[config.mk]
export PLATFORM = ihp-sg13g2
export DESIGN_NAME = mc_control_fsm
export DESIGN_NICKNAME = d
export VERILOG_FILES = /design/src/rtl/mc_control_fsm.sv
export SDC_FILE = /design/constraint.sdc
export NUM_CORES = 1
export LEC_CHECK = 0
export ABC_AREA = 1
export BUFFER_PORTS_ARGS = -buffer_cell sg13g2_buf_2
export CAP_MARGIN = 15
export CORE_AREA = 25 25 88 91
export CTS_BUF_LIST = sg13g2_buf_2 sg13g2_buf_4 sg13g2_buf_8
export DETAILED_ROUTE_END_ITERATION = 8
export DIE_AREA = 0 0 113 116
export MAX_ROUTING_LAYER = Metal4
export PLACE_DENSITY = 0.53
export RECOVER_POWER = 100
export SYNTH_ARGS = -nofsm -noshare
export SYNTH_HDL_FRONTEND = slang
export SYNTH_SLANG_ARGS = --single-unit
[constraint.sdc]
create_clock -name clk -period 0.95 [get_ports clk]
set_input_delay 0.095 -clock clk [delete_from_list [all_inputs] [get_ports clk]]
set_output_delay 0.095 -clock clk [all_outputs]
set_load 0.01 [all_outputs]
[src/rtl/mc_control_fsm.sv]
// rtl/mc_control_fsm.sv - multicycle control FSM for the Fibonacci RV32I-subset core
// Sequences fetch/decode/execute/memory/write-back and drives datapath enables and selects.
module mc_control_fsm #(
  parameter int unsigned RESET_IDLE_CYCLES = 1
) (
  input  logic       clk,
  input  logic       rst_n,
  input  logic [6:0] opcode,
  input  logic [2:0] funct3,
  input  logic       zero,
  input  logic       mem_ready,
  output logic       mem_req,
  output logic       mem_we,
  output logic       addr_src,
  output logic       ir_we,
  output logic       pc_we,
  output logic       pc_src,
  output logic [1:0] alu_src_a,
  output logic [1:0] alu_src_b,
  output logic [1:0] alu_op,
  output logic       rf_we,
  output logic [1:0] wb_sel,
  output logic       halt,
  output logic       illegal
);

  localparam logic [1:0] ALU_TO_PRF         = 2'd0;
  localparam logic [1:0] DATA_OUT_TO_PRF    = 2'd1;
  localparam logic [1:0] INSTRUCTION_TO_PRF = 2'd2;

  localparam logic [6:0] OP_R   = 7'b0110011;
  localparam logic [6:0] OP_I   = 7'b0010011;
  localparam logic [6:0] OP_LUI = 7'b0110111;
  localparam logic [6:0] OP_LW  = 7'b0000011;
  localparam logic [6:0] OP_SW  = 7'b0100011;
  localparam logic [6:0] OP_BR  = 7'b1100011;
  localparam logic [6:0] OP_JAL = 7'b1101111;
  localparam logic [6:0] OP_SYS = 7'b1110011;

  localparam logic [3:0] IDLE_LAST = 4'(RESET_IDLE_CYCLES - 1);

  typedef enum logic [3:0] {
    S_IDLE, S_FETCH, S_DECODE, S_EXECUTE, S_ALU_WB, S_MEM_ADDR,
    S_MEM_READ, S_MEM_WB, S_MEM_WRITE, S_BRANCH, S_JAL, S_HALT
  } state_t;

  state_t     r_state;
  logic [3:0] r_idle_cnt;
  logic       r_halt;
  logic       r_illegal;

  always_ff @(posedge clk or negedge rst_n) begin
    if (!rst_n) begin
      r_state    <= S_IDLE;
      r_idle_cnt <= '0;
      r_halt     <= 1'b0;
      r_illegal  <= 1'b0;
    end else begin
      case (r_state)
        S_IDLE: begin
          if (r_idle_cnt >= IDLE_LAST) r_state <= S_FETCH;
          else r_idle_cnt <= r_idle_cnt + 4'd1;
        end
        S_FETCH:     if (mem_ready) r_state <= S_DECODE;
        S_DECODE: begin
          case (opcode)
            OP_R, OP_I, OP_LUI: r_state <= S_EXECUTE;
            OP_LW, OP_SW:       r_state <= S_MEM_ADDR;
            OP_BR:              r_state <= S_BRANCH;
            OP_JAL:             r_state <= S_JAL;
            OP_SYS: begin
              r_state <= S_HALT;
              r_halt  <= 1'b1;
            end
            default: begin
              r_state   <= S_HALT;
              r_halt    <= 1'b1;
              r_illegal <= 1'b1;
            end
          endcase
        end
        S_EXECUTE:   r_state <= S_ALU_WB;
        S_ALU_WB:    r_state <= S_FETCH;
        S_MEM_ADDR:  r_state <= (opcode == OP_SW) ? S_MEM_WRITE : S_MEM_READ;
        S_MEM_READ:  if (mem_ready) r_state <= S_MEM_WB;
        S_MEM_WB:    r_state <= S_FETCH;
        S_MEM_WRITE: if (mem_ready) r_state <= S_FETCH;
        S_BRANCH:    r_state <= S_FETCH;
        S_JAL:       r_state <= S_FETCH;
        S_HALT:      r_state <= S_HALT;
        default:     r_state <= S_IDLE;
      endcase
    end
  end

  // Moore decode; only FETCH (mem_ready) and BRANCH (zero/funct3) look at inputs
  always_comb begin
    mem_req   = 1'b0;
    mem_we    = 1'b0;
    addr_src  = 1'b0;
    ir_we     = 1'b0;
    pc_we     = 1'b0;
    pc_src    = 1'b0;
    alu_src_a = 2'd0;
    alu_src_b = 2'd0;
    alu_op    = 2'd0;
    rf_we     = 1'b0;
    wb_sel    = ALU_TO_PRF;
    case (r_state)
      S_FETCH: begin
        mem_req   = 1'b1;
        alu_src_b = 2'd2;
        ir_we     = mem_ready;
        pc_we     = mem_ready;
      end
      S_DECODE: begin
        alu_src_a = 2'd1;
        alu_src_b = 2'd1;
      end
      S_EXECUTE: begin
        alu_src_a = (opcode == OP_LUI) ? 2'd3 : 2'd2;
        alu_src_b = (opcode == OP_R) ? 2'd0 : 2'd1;
        alu_op    = (opcode == OP_LUI) ? 2'd0 : 2'd2;
      end
      S_ALU_WB:    rf_we = 1'b1;
      S_MEM_ADDR: begin
        alu_src_a = 2'd2;
        alu_src_b = 2'd1;
      end
      S_MEM_READ: begin
        mem_req  = 1'b1;
        addr_src = 1'b1;
      end
      S_MEM_WB: begin
        rf_we  = 1'b1;
        wb_sel = DATA_OUT_TO_PRF;
      end
      S_MEM_WRITE: begin
        mem_req  = 1'b1;
        mem_we   = 1'b1;
        addr_src = 1'b1;
      end
      S_BRANCH: begin
        alu_src_a = 2'd2;
        alu_op    = 2'd1;
        pc_src    = 1'b1;
        pc_we     = (funct3 == 3'b000) ? zero : ((funct3 == 3'b001) ? !zero : 1'b0);
      end
      S_JAL: begin
        rf_we  = 1'b1;
        wb_sel = INSTRUCTION_TO_PRF;
        pc_we  = 1'b1;
        pc_src = 1'b1;
      end
      default: begin
      end
    endcase
  end

  assign halt    = r_halt;
  assign illegal = r_illegal;

endmodule

* Yosys cells after proc, flatten, opt, wreduce, memory -nomap -nowiden
Cells that the tools add are included.
** Storage, ports and cells
- Word-level logic and storage cells :: 67
- ROM bits :: 0
- Memories :: 0
- Output and inout bits :: 17
- Bits in latches :: 0
- Bits in registers :: 6
- Bits in writable memories :: 0
** Operators by class
- Magnitude comparators :: 0
- Multiply operators :: 0
- Shift-type cells :: 0
- Multiplexer cells :: 22
- Equal/unequal tests :: 23
- Add/sub/neg operators :: 0
- Reduce and logical (&&, ||, !) cells :: 17
- Divide/modulo/power cells :: 0
- Bitwise operators :: 2
** Operators by type and width (count)
- $pmux 4 s8 :: 1
- $eq 7x6->1 const B :: 3
- $eq 7x7->1 const B :: 3
- $eq 4x3->1 const B :: 4
- $eq 4x4->1 const B :: 4
- $mux 4 :: 4
- $pmux 4 s4 :: 1
- $pmux 2 s3 :: 2
- $mux 1 :: 10
- $reduce_or 2->1 :: 5
- $reduce_or 3->1 :: 3
- $eq 4x2->1 const B :: 2
- $pmux 2 s2 :: 2
- $reduce_or 8->1 :: 1
- $eq 7x2->1 const B :: 1
- $eq 7x5->1 const B :: 1
- $reduce_or 7->1 :: 1
- $ne 2x2->1 const B :: 3
- $reduce_or 5->1 :: 1
- $eq 4x1->1 const B :: 1
- $logic_not 4->1 :: 1
- $reduce_and 2->1 :: 2
- $eq 3x1->1 const B :: 1
- $logic_not 3->1 :: 1
- 5 further kinds :: 6

* Longest topological paths before layout
Gate-level depths: netlist of run 1.
- Depth after elaboration :: 4
- Depth in mapped cells :: 8
- Gate-level depth less buffers :: 8

* Least setup slack after synthesis of run 1
No wires, ideal clock.
- Kind :: register -> register
- Start :: reg r_state[1]
- End :: reg r_state[1]
- Stages on the path, launching flop included :: 8
- Period minus slack after synthesis :: 909 ps
- Slack :: 41 ps
- Required time :: 828 ps
- Arrival :: 787 ps
- Setup time :: 122 ps
- Path buffers :: 0
- Cells stage by stage :: dfrbpq_1 nor2_2 nand2_2 nand3_1 nand2_2 nand3_1 nor2_2 a21oi_2
** On the way
- Longest elaborated chain between the ends :: 3
- Elaborated cells on any way between the ends :: 18
- Those cells by class :: 14 x eq/ne; 1 x mux; 3 x reduce/logical
** Ends and longest elaborated chain
- start: declaration :: line 47 : state_t r_state;
- start signal: assignment :: line 84 : S_MEM_ADDR: r_state <= (opcode == OP_SW) ? S_MEM_WRITE : S_MEM_READ;
- $eq 4x4->1, or another cell as far along :: line 59 : case (r_state)
- $reduce_or 5->1 (no line) or $ne 2x2->1 (tied branches)
- $pmux 4 s8 or $reduce_and 3->1 (tied branches)
Several ways; a longest one is shown, not always the timed one.
A chain may end at the register's enable or synchronous reset.

* Worst setup path after layout of run 1
- Start :: reg r_state[2]
- End :: out pc_we
** On the way
- Longest elaborated chain between the ends :: 2
- Elaborated cells on any way between the ends :: 4
- Those cells by class :: 3 x eq/ne; 1 x mux
** Ends and longest elaborated chain
- $eq 4x4->1 or $eq 4x1->1 (tied branches) :: line 109 : case (r_state)
- $pmux 1 s3 (*) :: line 109
- end: declaration :: line 16 : output logic pc_we,
Every way passes the cells marked *; elsewhere a longest branch is shown, timed or not.

==> impl_metrics.tcl, run 1 <==
set metrics [dict create \
    crit_chain "nor2_2, buf_1, nand2_2, buf_2, nor2_2, nand3b_1, buf_2" \
    post-route-util 0.432 \
    internal_power_w 0.00106 \
    placedCellCount 139 \
    overflow 0 \
    drc 0 \
    drv_fanout 0 \
    tightest_slew_ps 165 \
    layout_common_cells "36 x buf_2, 21 x buf_1, 18 x nand3_1" \
    seqPwrFrac 0.294 \
    wirelength_mm 3.40 \
    clock-sinks 6 \
    antenna_found_initial 0 \
    grtUsageTotal 0.0494 \
    ys_seq_area_frac 0.261 \
    start_util 0.281 \
    post-dp-hpwl_mm 2.70 \
    cts-root-buf "buf_2" \
    clkPwrFrac 0.064 \
    ys_ff_latch 6 \
    ioPinCount 31 \
    period_share 1.07 \
    grt_max_degree 7 \
    nWellTaps 0 \
    core-area_sq_mm 0.00401 \
    period_minus_slack_ps 1010 \
    max_stage_delay_ps 210 \
    num_vias 827 \
    rows 17 \
    grt_pass1_vias 858 \
    crit_type "reg2out" \
    avgSynthCellArea_sq_um 10.9 \
    max_freq_ghz 0.986 \
    portBuffers 30 \
    tritoncts "done" \
    grt_pass1_wl_mm 5.23 \
    cts_buffer_depth 2 \
    power_frac_comb 0.642 \
    place_ws_ps 23.9 \
    first_pass_iters 4 \
    fin_nets 179 \
    dieHeight_um 116 \
    ys_warn_count 1 \
    yosys.cell_types.count 18 \
    numCtsBuffers 3 \
    first_iter_violations 58 \
    crit_path_start_kind "flip-flop" \
    crit_buf_inv 3 \
    power_w 0.00180 \
    maxCapViolCount 0 \
    finalHoldViolCount 0 \
    worst_slack_ps -64.5 \
    critPathCaptureType "output port" \
    final-max-slew-violation-count 0 \
    vias_per_cell 5.07 \
    layout_commonest_cell "buf_2" \
    cpMaxStageDelayCell "dfrbpq_2" \
    syn_to_final_growth_pct 54.0 \
    detail-route-antenna-nets 0 \
    dieArea_sq_mm 0.0131 \
    synth_top_area_frac 0.261 \
    syn_inst 103 \
    insertion_delay_ps 140 \
    cp_max_fo 4 \
    path_delay_family "buffers and inverters" \
    max-vdd-ir-drop_v 0.00751 \
    hold_path.class "in2async" \
    wl_per_cell_um 20.9 \
    fin_worst_skew_ps 0.243 \
    power.density_mw_per_mm2 1040 \
    syn-cell-area_sq_mm 0.00112 \
    holdBufCountCts 0 \
    stdcell_count 163 \
    antennaDiodeCount 0 \
    slew_headroom 0.934 \
    htree_levels 1 \
    sw_frac_of_total 0.412 \
    p_switching_w 0.000741 \
    syn_nets 117 \
    crit_arrival_ps 920 \
    die_w_um 113 \
    synth.largest_area_cell "dfrbpq_1" \
    failed_checks "negative setup slack" \
    status "finished, violations left" \
    synth_area_leaders "dfrbpq_1 26%, nand3_1 15%, nand2_1 10%, nor2_2 7.7%, inv_1 6.8%" \
    fin_setup_tns_ps -333 \
    worst_ep_required_time_ps 850 \
    clk_pin_slew_ps 40 \
    cellLeakagePower_nw 150 \
    rsz0062_at_grt "true" \
    final_layout_size_suffix_gt1_frac 0.497 \
    gp_congestion 0.644 \
    setup_violations 9 \
]
## logic make-up (layout without fill, tap and decap cells)
kind of cell / after synthesis / count (layout) / share of synthesized area
and+or+nand+nor: 65 / 65 / 0.518
buffers and inverters: 22 / 82 / 0.132
AOI/OAI and AO/OA: 10 / 10 / 0.0887
DFF: 6 / 6 / 0.261
## power groups by stage
stage	combinational [W]	clock (W)	sequential, W
after floorplan	0.000519	0	0.000512
after detailed placement	0.000876	0	0.000524
after global routing	0.00130	0.000134	0.000533
after CTS	0.000981	0.000120	0.000529
final	0.00115	0.000115	0.000529
after global placement	0.000876	0	0.000524
## stage by stage
stage,hold slack [ps],instance area [sq um]
4_1_cts,178,1580
2_1_floorplan,192,1120
3_5_place_dp,279,1440
5_1_grt,258,1730
6_report,243,1730
3_3_place_gp,280,1440
## area by class of cell
cell class | instances | area, sq um
clock buffer | 3 | 27.2
fill | 281 | 2280
sequential | 6 | 301
multi-input combinational | 75 | 717
timing repair buffer | 57 | 523
inverter | 22 | 165
## worst register-to-register path: stages, from the launching register on
cell	delay [ps]
dfrbpq_2	230
buf_2	100
nor2_1	30
nand2_1	70
nand3_1	170
nand2_2	70
nand3_1	100
nor2_2	70
a21oi_2	50
## synthesized netlist by cell type
master	instances
nor2_2	8
nor3_1	3
a21oi_1	5
o21ai_1	3
nand2_1	16
nor2_1	10
nand3b_1	2
a21o_1	1
nand4_1	1
and2_1	1
inv_4	4
inv_2	4
inv_1	14
a21oi_2	1
nor3_2	1
dfrbpq_1	6
nand2_2	5
nand3_1	18
## registers in the layout, indices dropped and copies added (netlist names)
name / flops
r_state: 4
halt: 1
illegal: 1
## timing repair
action / CTS / global route
setup buffers: 9 / 16
pin swaps: 6 / 14
gates resized for setup: 14 / 17
setup endpoints to repair: 10 / 16
## final timing paths
kind,start,endpoint,slack (ps),cells after the start
min in group clk,opcode[5],r_state[3],250,3
worst max-delay path,r_state[2],pc_we,-60,7
worst min-delay path,rst_n,r_state[0],240,1
worst min register to register,illegal,illegal,290,1
worst max register to register,r_state[1],r_state[1],-50,8
max in group asynchronous,rst_n,illegal,690,1
## routing by layer
layer	wire length [um]	global-route usage	vias up
Metal5	0	-	-
Metal4	89	0	0
Metal3	1380	0.0557	16
Metal2	1930	0.0907	359
Metal1	-	-	452
Note: power is estimated with default switching activity, not from simulation.
==> inputs of run 2 (changes only) <==
- CORE_AREA: 25 25 88 91 -> 18 18 81 84
- DIE_AREA: 0 0 113 116 -> 0 0 99 102
==> run 2 against run 1 <==
  * The flow still finishes with violations (negative setup slack)
  * Final cell count is 3.1% lower
  * Core utilization decreased by 1.9 points
  * Sequential share of layout area increased by 0.80 points
  * Flip-flop and latch count unchanged
  * Count of clock-buffer cells in the layout unchanged
  * Die area decreased by 23%
  * Highest routed layer unchanged
==> impl_metrics.tcl, run 2 (synthesized netlist as in run 1, its figures left out) <==
set metrics [dict create \
    wirelength_mm 3.16 \
    post-route-util 0.413 \
    dieHeight_um 102 \
    detail-route-antenna-nets 0 \
    tritoncts "done" \
    max_stage_delay_ps 230 \
    grt_pass1_vias 759 \
    drc 0 \
    rows 17 \
    crit_path_start_kind "flip-flop" \
    cts-root-buf "buf_2" \
    tightest_slew_ps 172 \
    num_vias 786 \
    crit_type "reg2out" \
    final_layout_size_suffix_gt1_frac 0.449 \
    first_pass_iters 4 \
    holdBufCountCts 0 \
    fin_worst_skew_ps 0.670 \
    clk_pin_slew_ps 40 \
    cts_buffer_depth 2 \
    failed_checks "negative setup slack" \
    setup_violations 3 \
    grtUsageTotal 0.0562 \
    portBuffers 30 \
    grt_pass1_wl_mm 4.55 \
    slew_headroom 0.931 \
    drv_fanout 0 \
    fin_nets 174 \
    clock-sinks 6 \
    antenna_found_initial 0 \
    overflow 0 \
    crit_chain "buf_1, nor2_1, nand2_2, nand3_1, buf_2, buf_8" \
    insertion_delay_ps 140 \
    period_share 1.05 \
    critPathCaptureType "output port" \
    stdcell_count 158 \
    max-vdd-ir-drop_v 0.00545 \
    largest-register "r_state" \
    numCtsBuffers 3 \
    hold_path.class "in2reg" \
    path_delay_family "buffers and inverters" \
    start_util 0.281 \
    wl_per_cell_um 20.0 \
    ioPinCount 31 \
    crit_buf_inv 3 \
    largest_reg_flops 4 \
    finalHoldViolCount 0 \
    post-dp-hpwl_mm 2.50 \
    die_w_um 99 \
    worst_ep_required_time_ps 850 \
    rsz0062_at_grt "true" \
    period_minus_slack_ps 996 \
    power.density_mw_per_mm2 1050 \
    layout_commonest_cell "buf_2" \
    syn_to_final_growth_pct 47.3 \
    first_iter_violations 82 \
    vias_per_cell 4.97 \
    core-area_sq_mm 0.00401 \
    fin_setup_tns_ps -70.7 \
    antennaDiodeCount 0 \
    gp_congestion 0.605 \
    grt_max_degree 7 \
    crit_arrival_ps 900 \
    cp_max_fo 5 \
    dieArea_sq_mm 0.0101 \
    worst_slack_ps -45.6 \
    layout_common_cells "31 x buf_2, 22 x buf_1, 18 x nand3_1" \
    maxCapViolCount 0 \
    final-max-slew-violation-count 0 \
    status "finished, violations left" \
    max_freq_ghz 1.00 \
    nWellTaps 0 \
    htree_levels 1 \
    cpMaxStageDelayCell "dfrbpq_2" \
    cellLeakagePower_nw 155 \
    placedCellCount 137 \
]
## run 2: cell count changes in the layout (fill, tap and decap cells not counted), sizes merged
cell	delta
buf	-5
## run 2: path summary, 6_finish.rpt
path                            cells after the start  slack [ps]       start    endpoint
worst min-delay path                                3         220   opcode[5]  r_state[3]
worst max register to register                      8         -10  r_state[0]  r_state[1]
min in group asynchronous                           1         250       rst_n  r_state[0]
max in group asynchronous                           1         680       rst_n        halt
worst max-delay path                                6         -50  r_state[0]     mem_req
worst min register to register                      2         280        halt        halt
## run 2: what timing repair did
item	CTS	global route
gates resized for setup	7	14
pin swaps	2	9
setup endpoints to repair	13	14
setup buffers	4	15
cloned	0	0
## run 2: metal layers
layer / up-vias / global-route usage / wire length, um
Metal2: 333 / 0.106 / 1810
Metal5: - / - / 0
Metal1: 441 / - / -
Metal3: 12 / 0.0609 / 1250
Metal4: 0 / 0 / 91
## run 2: power by group
group          internal, W  total (W)  switching (W)
sequential        0.000455   0.000534      0.0000794
clock            0.0000620   0.000119      0.0000573
combinational     0.000507    0.00109       0.000583
## run 2: final cells by class
type / instances / area [sq um]
repair buffers: 52 / 461
multi-input cells: 75 / 704
fillers: 271 / 2350
clock buffers: 3 / 27.2
flip-flops and latches: 6 / 301
inverters: 22 / 163
## run 2: through the flow
stage	hold WS, ps	worst slack [ps]	power [W]	cell area [sq um]
2_1_floorplan	192	40.8	0.00103	1120
3_3_place_gp	280	-9.38	0.00137	1430
3_5_place_dp	275	-19.5	0.00138	1430
4_1_cts	175	-30.3	0.00155	1500
5_1_grt	241	-97.7	0.00188	1660
6_report	218	-45.6	0.00174	1660
## run 2: tightest hold or removal path: stages
cell and delay [ps]:
buf_2 80, nand3_1 50, nand4_1 90
==> inputs of run 3 (changes only) <==
- SKIP_LAST_GASP: unset -> 1
==> run 3 against run 2 <==
  * The run still ends with negative setup slack unresolved
  * Die area did not move
  * Combinational power barely moved
  * Routed wire length fell by 0.60%
  * Flip-flop and latch count did not move
  * Sequential power barely moved
  * Worst setup slack improved by 4.6 ps
  * Sequential share of layout area rose by 0.10 points
  * Non-clock buffer count did not move
  * Maximum frequency rose by 0.46%
  * Critical path depth did not move
  * Clock power barely moved
  * Largest cell class unchanged
==> impl_metrics.tcl, run 3 (synthesized netlist as in run 1, its figures left out) <==
set metrics [dict create \
    status "finished, violations left" \
    failed_checks "negative setup slack" \
    top_layer_used "Metal4" \
    detail-route-antenna-nets 0 \
    fin_nets 174 \
    rsz0062_at_grt "true" \
    tightest_slew_ps 171 \
    r2r_cells 8 \
    crit_chain "buf_1, nor2_1, nand2_2, nand3_1, buf_2, buf_8" \
    drc 0 \
    ioPinCount 31 \
    maxCapViolCount 0 \
    num_vias 796 \
    dieHeight_um 102 \
    rows 17 \
    syn_to_final_growth_pct 46.5 \
    min_from "opcode[5]" \
    r2r_slack_ps 0 \
    nFillCells 273 \
    clock-sinks 6 \
    clk_pin_slew_ps 40 \
    portBuffers 30 \
    max_stage_delay_ps 230 \
    fin_worst_skew_ps 0.333 \
    htree_levels 1 \
    reg2reg_from "r_state[0]" \
    first_iter_violations 62 \
    final_layout_size_suffix_gt1_frac 0.437 \
    tritoncts "done" \
    cp.depth 6 \
    drv_fanout 0 \
    power_w 0.00173 \
    nWellTaps 0 \
    crit_path_start_kind "flip-flop" \
    overflow 0 \
    first_pass_iters 4 \
    antenna_found_initial 0 \
    post-route-util 0.411 \
    cellLeakagePower_nw 155 \
    slew_headroom 0.932 \
    setup_violations 2 \
    insertion_delay_ps 140 \
    finalHoldViolCount 0 \
    wirelength_mm 3.14 \
    layout_common_cells "31 x buf_2, 22 x buf_1, 18 x nand3_1" \
    gp_congestion 0.605 \
    fin_setup_tns_ps -41.7 \
    metal2Wirelength_mm 1.79 \
    path_delay_family "buffers and inverters" \
    grt_pass1_vias 759 \
    period_share 1.04 \
    antennaDiodeCount 0 \
    cp_max_fo 5 \
    grt_max_degree 7 \
    dr_wl_metal4_um 71 \
    largest_reg_flops 4 \
    register_area_sq_um 301 \
    cts-root-buf "buf_2" \
    die_w_um 99 \
    cpMaxStageDelayCell "dfrbpq_2" \
    final_area_sq_mm 0.00165 \
    max-vdd-ir-drop_v 0.00545 \
    period_minus_slack_ps 991 \
    post-dp-hpwl_mm 2.50 \
    wl_metal3_mm 1.28 \
    crit_arrival_ps 900 \
    multi_input_area_sq_um 697 \
    crit_type "reg2out" \
    vias_per_cell 5.04 \
    numCtsBuffers 3 \
    crit_buf_inv 3 \
    placed_area_sq_mm 0.00143 \
    final-max-slew-violation-count 0 \
    hold_depth 3 \
    hold-worst-slack_ps 219 \
    critPathCaptureType "output port" \
    core-area_sq_mm 0.00401 \
    worst_ep_required_time_ps 850 \
    power.density_mw_per_mm2 1050 \
    start_util 0.281 \
    largest-register "r_state" \
    worst_slack_ps -41.0 \
    cts_buffer_depth 2 \
    grtUsageTotal 0.0562 \
    max_freq_ghz 1.01 \
    layout_commonest_cell "buf_2" \
    dieArea_sq_mm 0.0101 \
    wl_per_cell_um 19.9 \
    grt_pass1_wl_mm 4.55 \
    hold_path.class "in2reg" \
    crit_path_start "r_state[0]" \
]
-- run 3: final timing paths --
kind                         endpoint
hold reg to reg                  halt
hold / removal             r_state[3]
min in group asynchronous  r_state[0]
max in group asynchronous        halt
setup reg to reg           r_state[1]
setup / recovery              mem_req
-- run 3: tightest hold or removal path, cell delays in order --
cell and delay, ps:
buf_2 80, nand3_1 50, nand4_1 90
-- run 3: final cells by class --
| type | instances | area share |
|---|---|---|
| clock buffer | 3 | 0.0165 |
| inverter | 22 | 0.0980 |
| multi-input combinational | 75 | 0.423 |
| sequential | 6 | 0.183 |
| timing repair buffer | 52 | 0.280 |
-- run 3: layer usage --
metal   global-route usage  vias to the layer above
Metal1                   -                      439
Metal2               0.106                      341
Metal3              0.0609                       16
Metal4                   0                        0
Metal5                   -                        -
-- run 3: what timing repair did --
| action | 4_1_cts | 5_1_grt |
|---|---|---|
| hold buffers | 0 | 0 |
| setup buffers | 4 | 15 |
| gates resized for setup | 7 | 12 |
| endpoints found under the setup margin | 13 | 14 |
| pin swaps | 1 | 9 |
-- run 3: power by group --
group | switching [W] | internal [W] | total (W)
Sequential | 0.0000774 | 0.000455 | 0.000532
Combinational | 0.000578 | 0.000505 | 0.00108
Clock | 0.0000569 | 0.0000620 | 0.000119
-- run 3: through the flow --
step	worst slack [ps]	cells
2_1_floorplan	40.8	103
3_3_place_gp	-9.38	137
3_5_place_dp	-19.5	137
4_1_cts	-30.3	144
5_1_grt	-97.7	158
6_report	-41.0	158
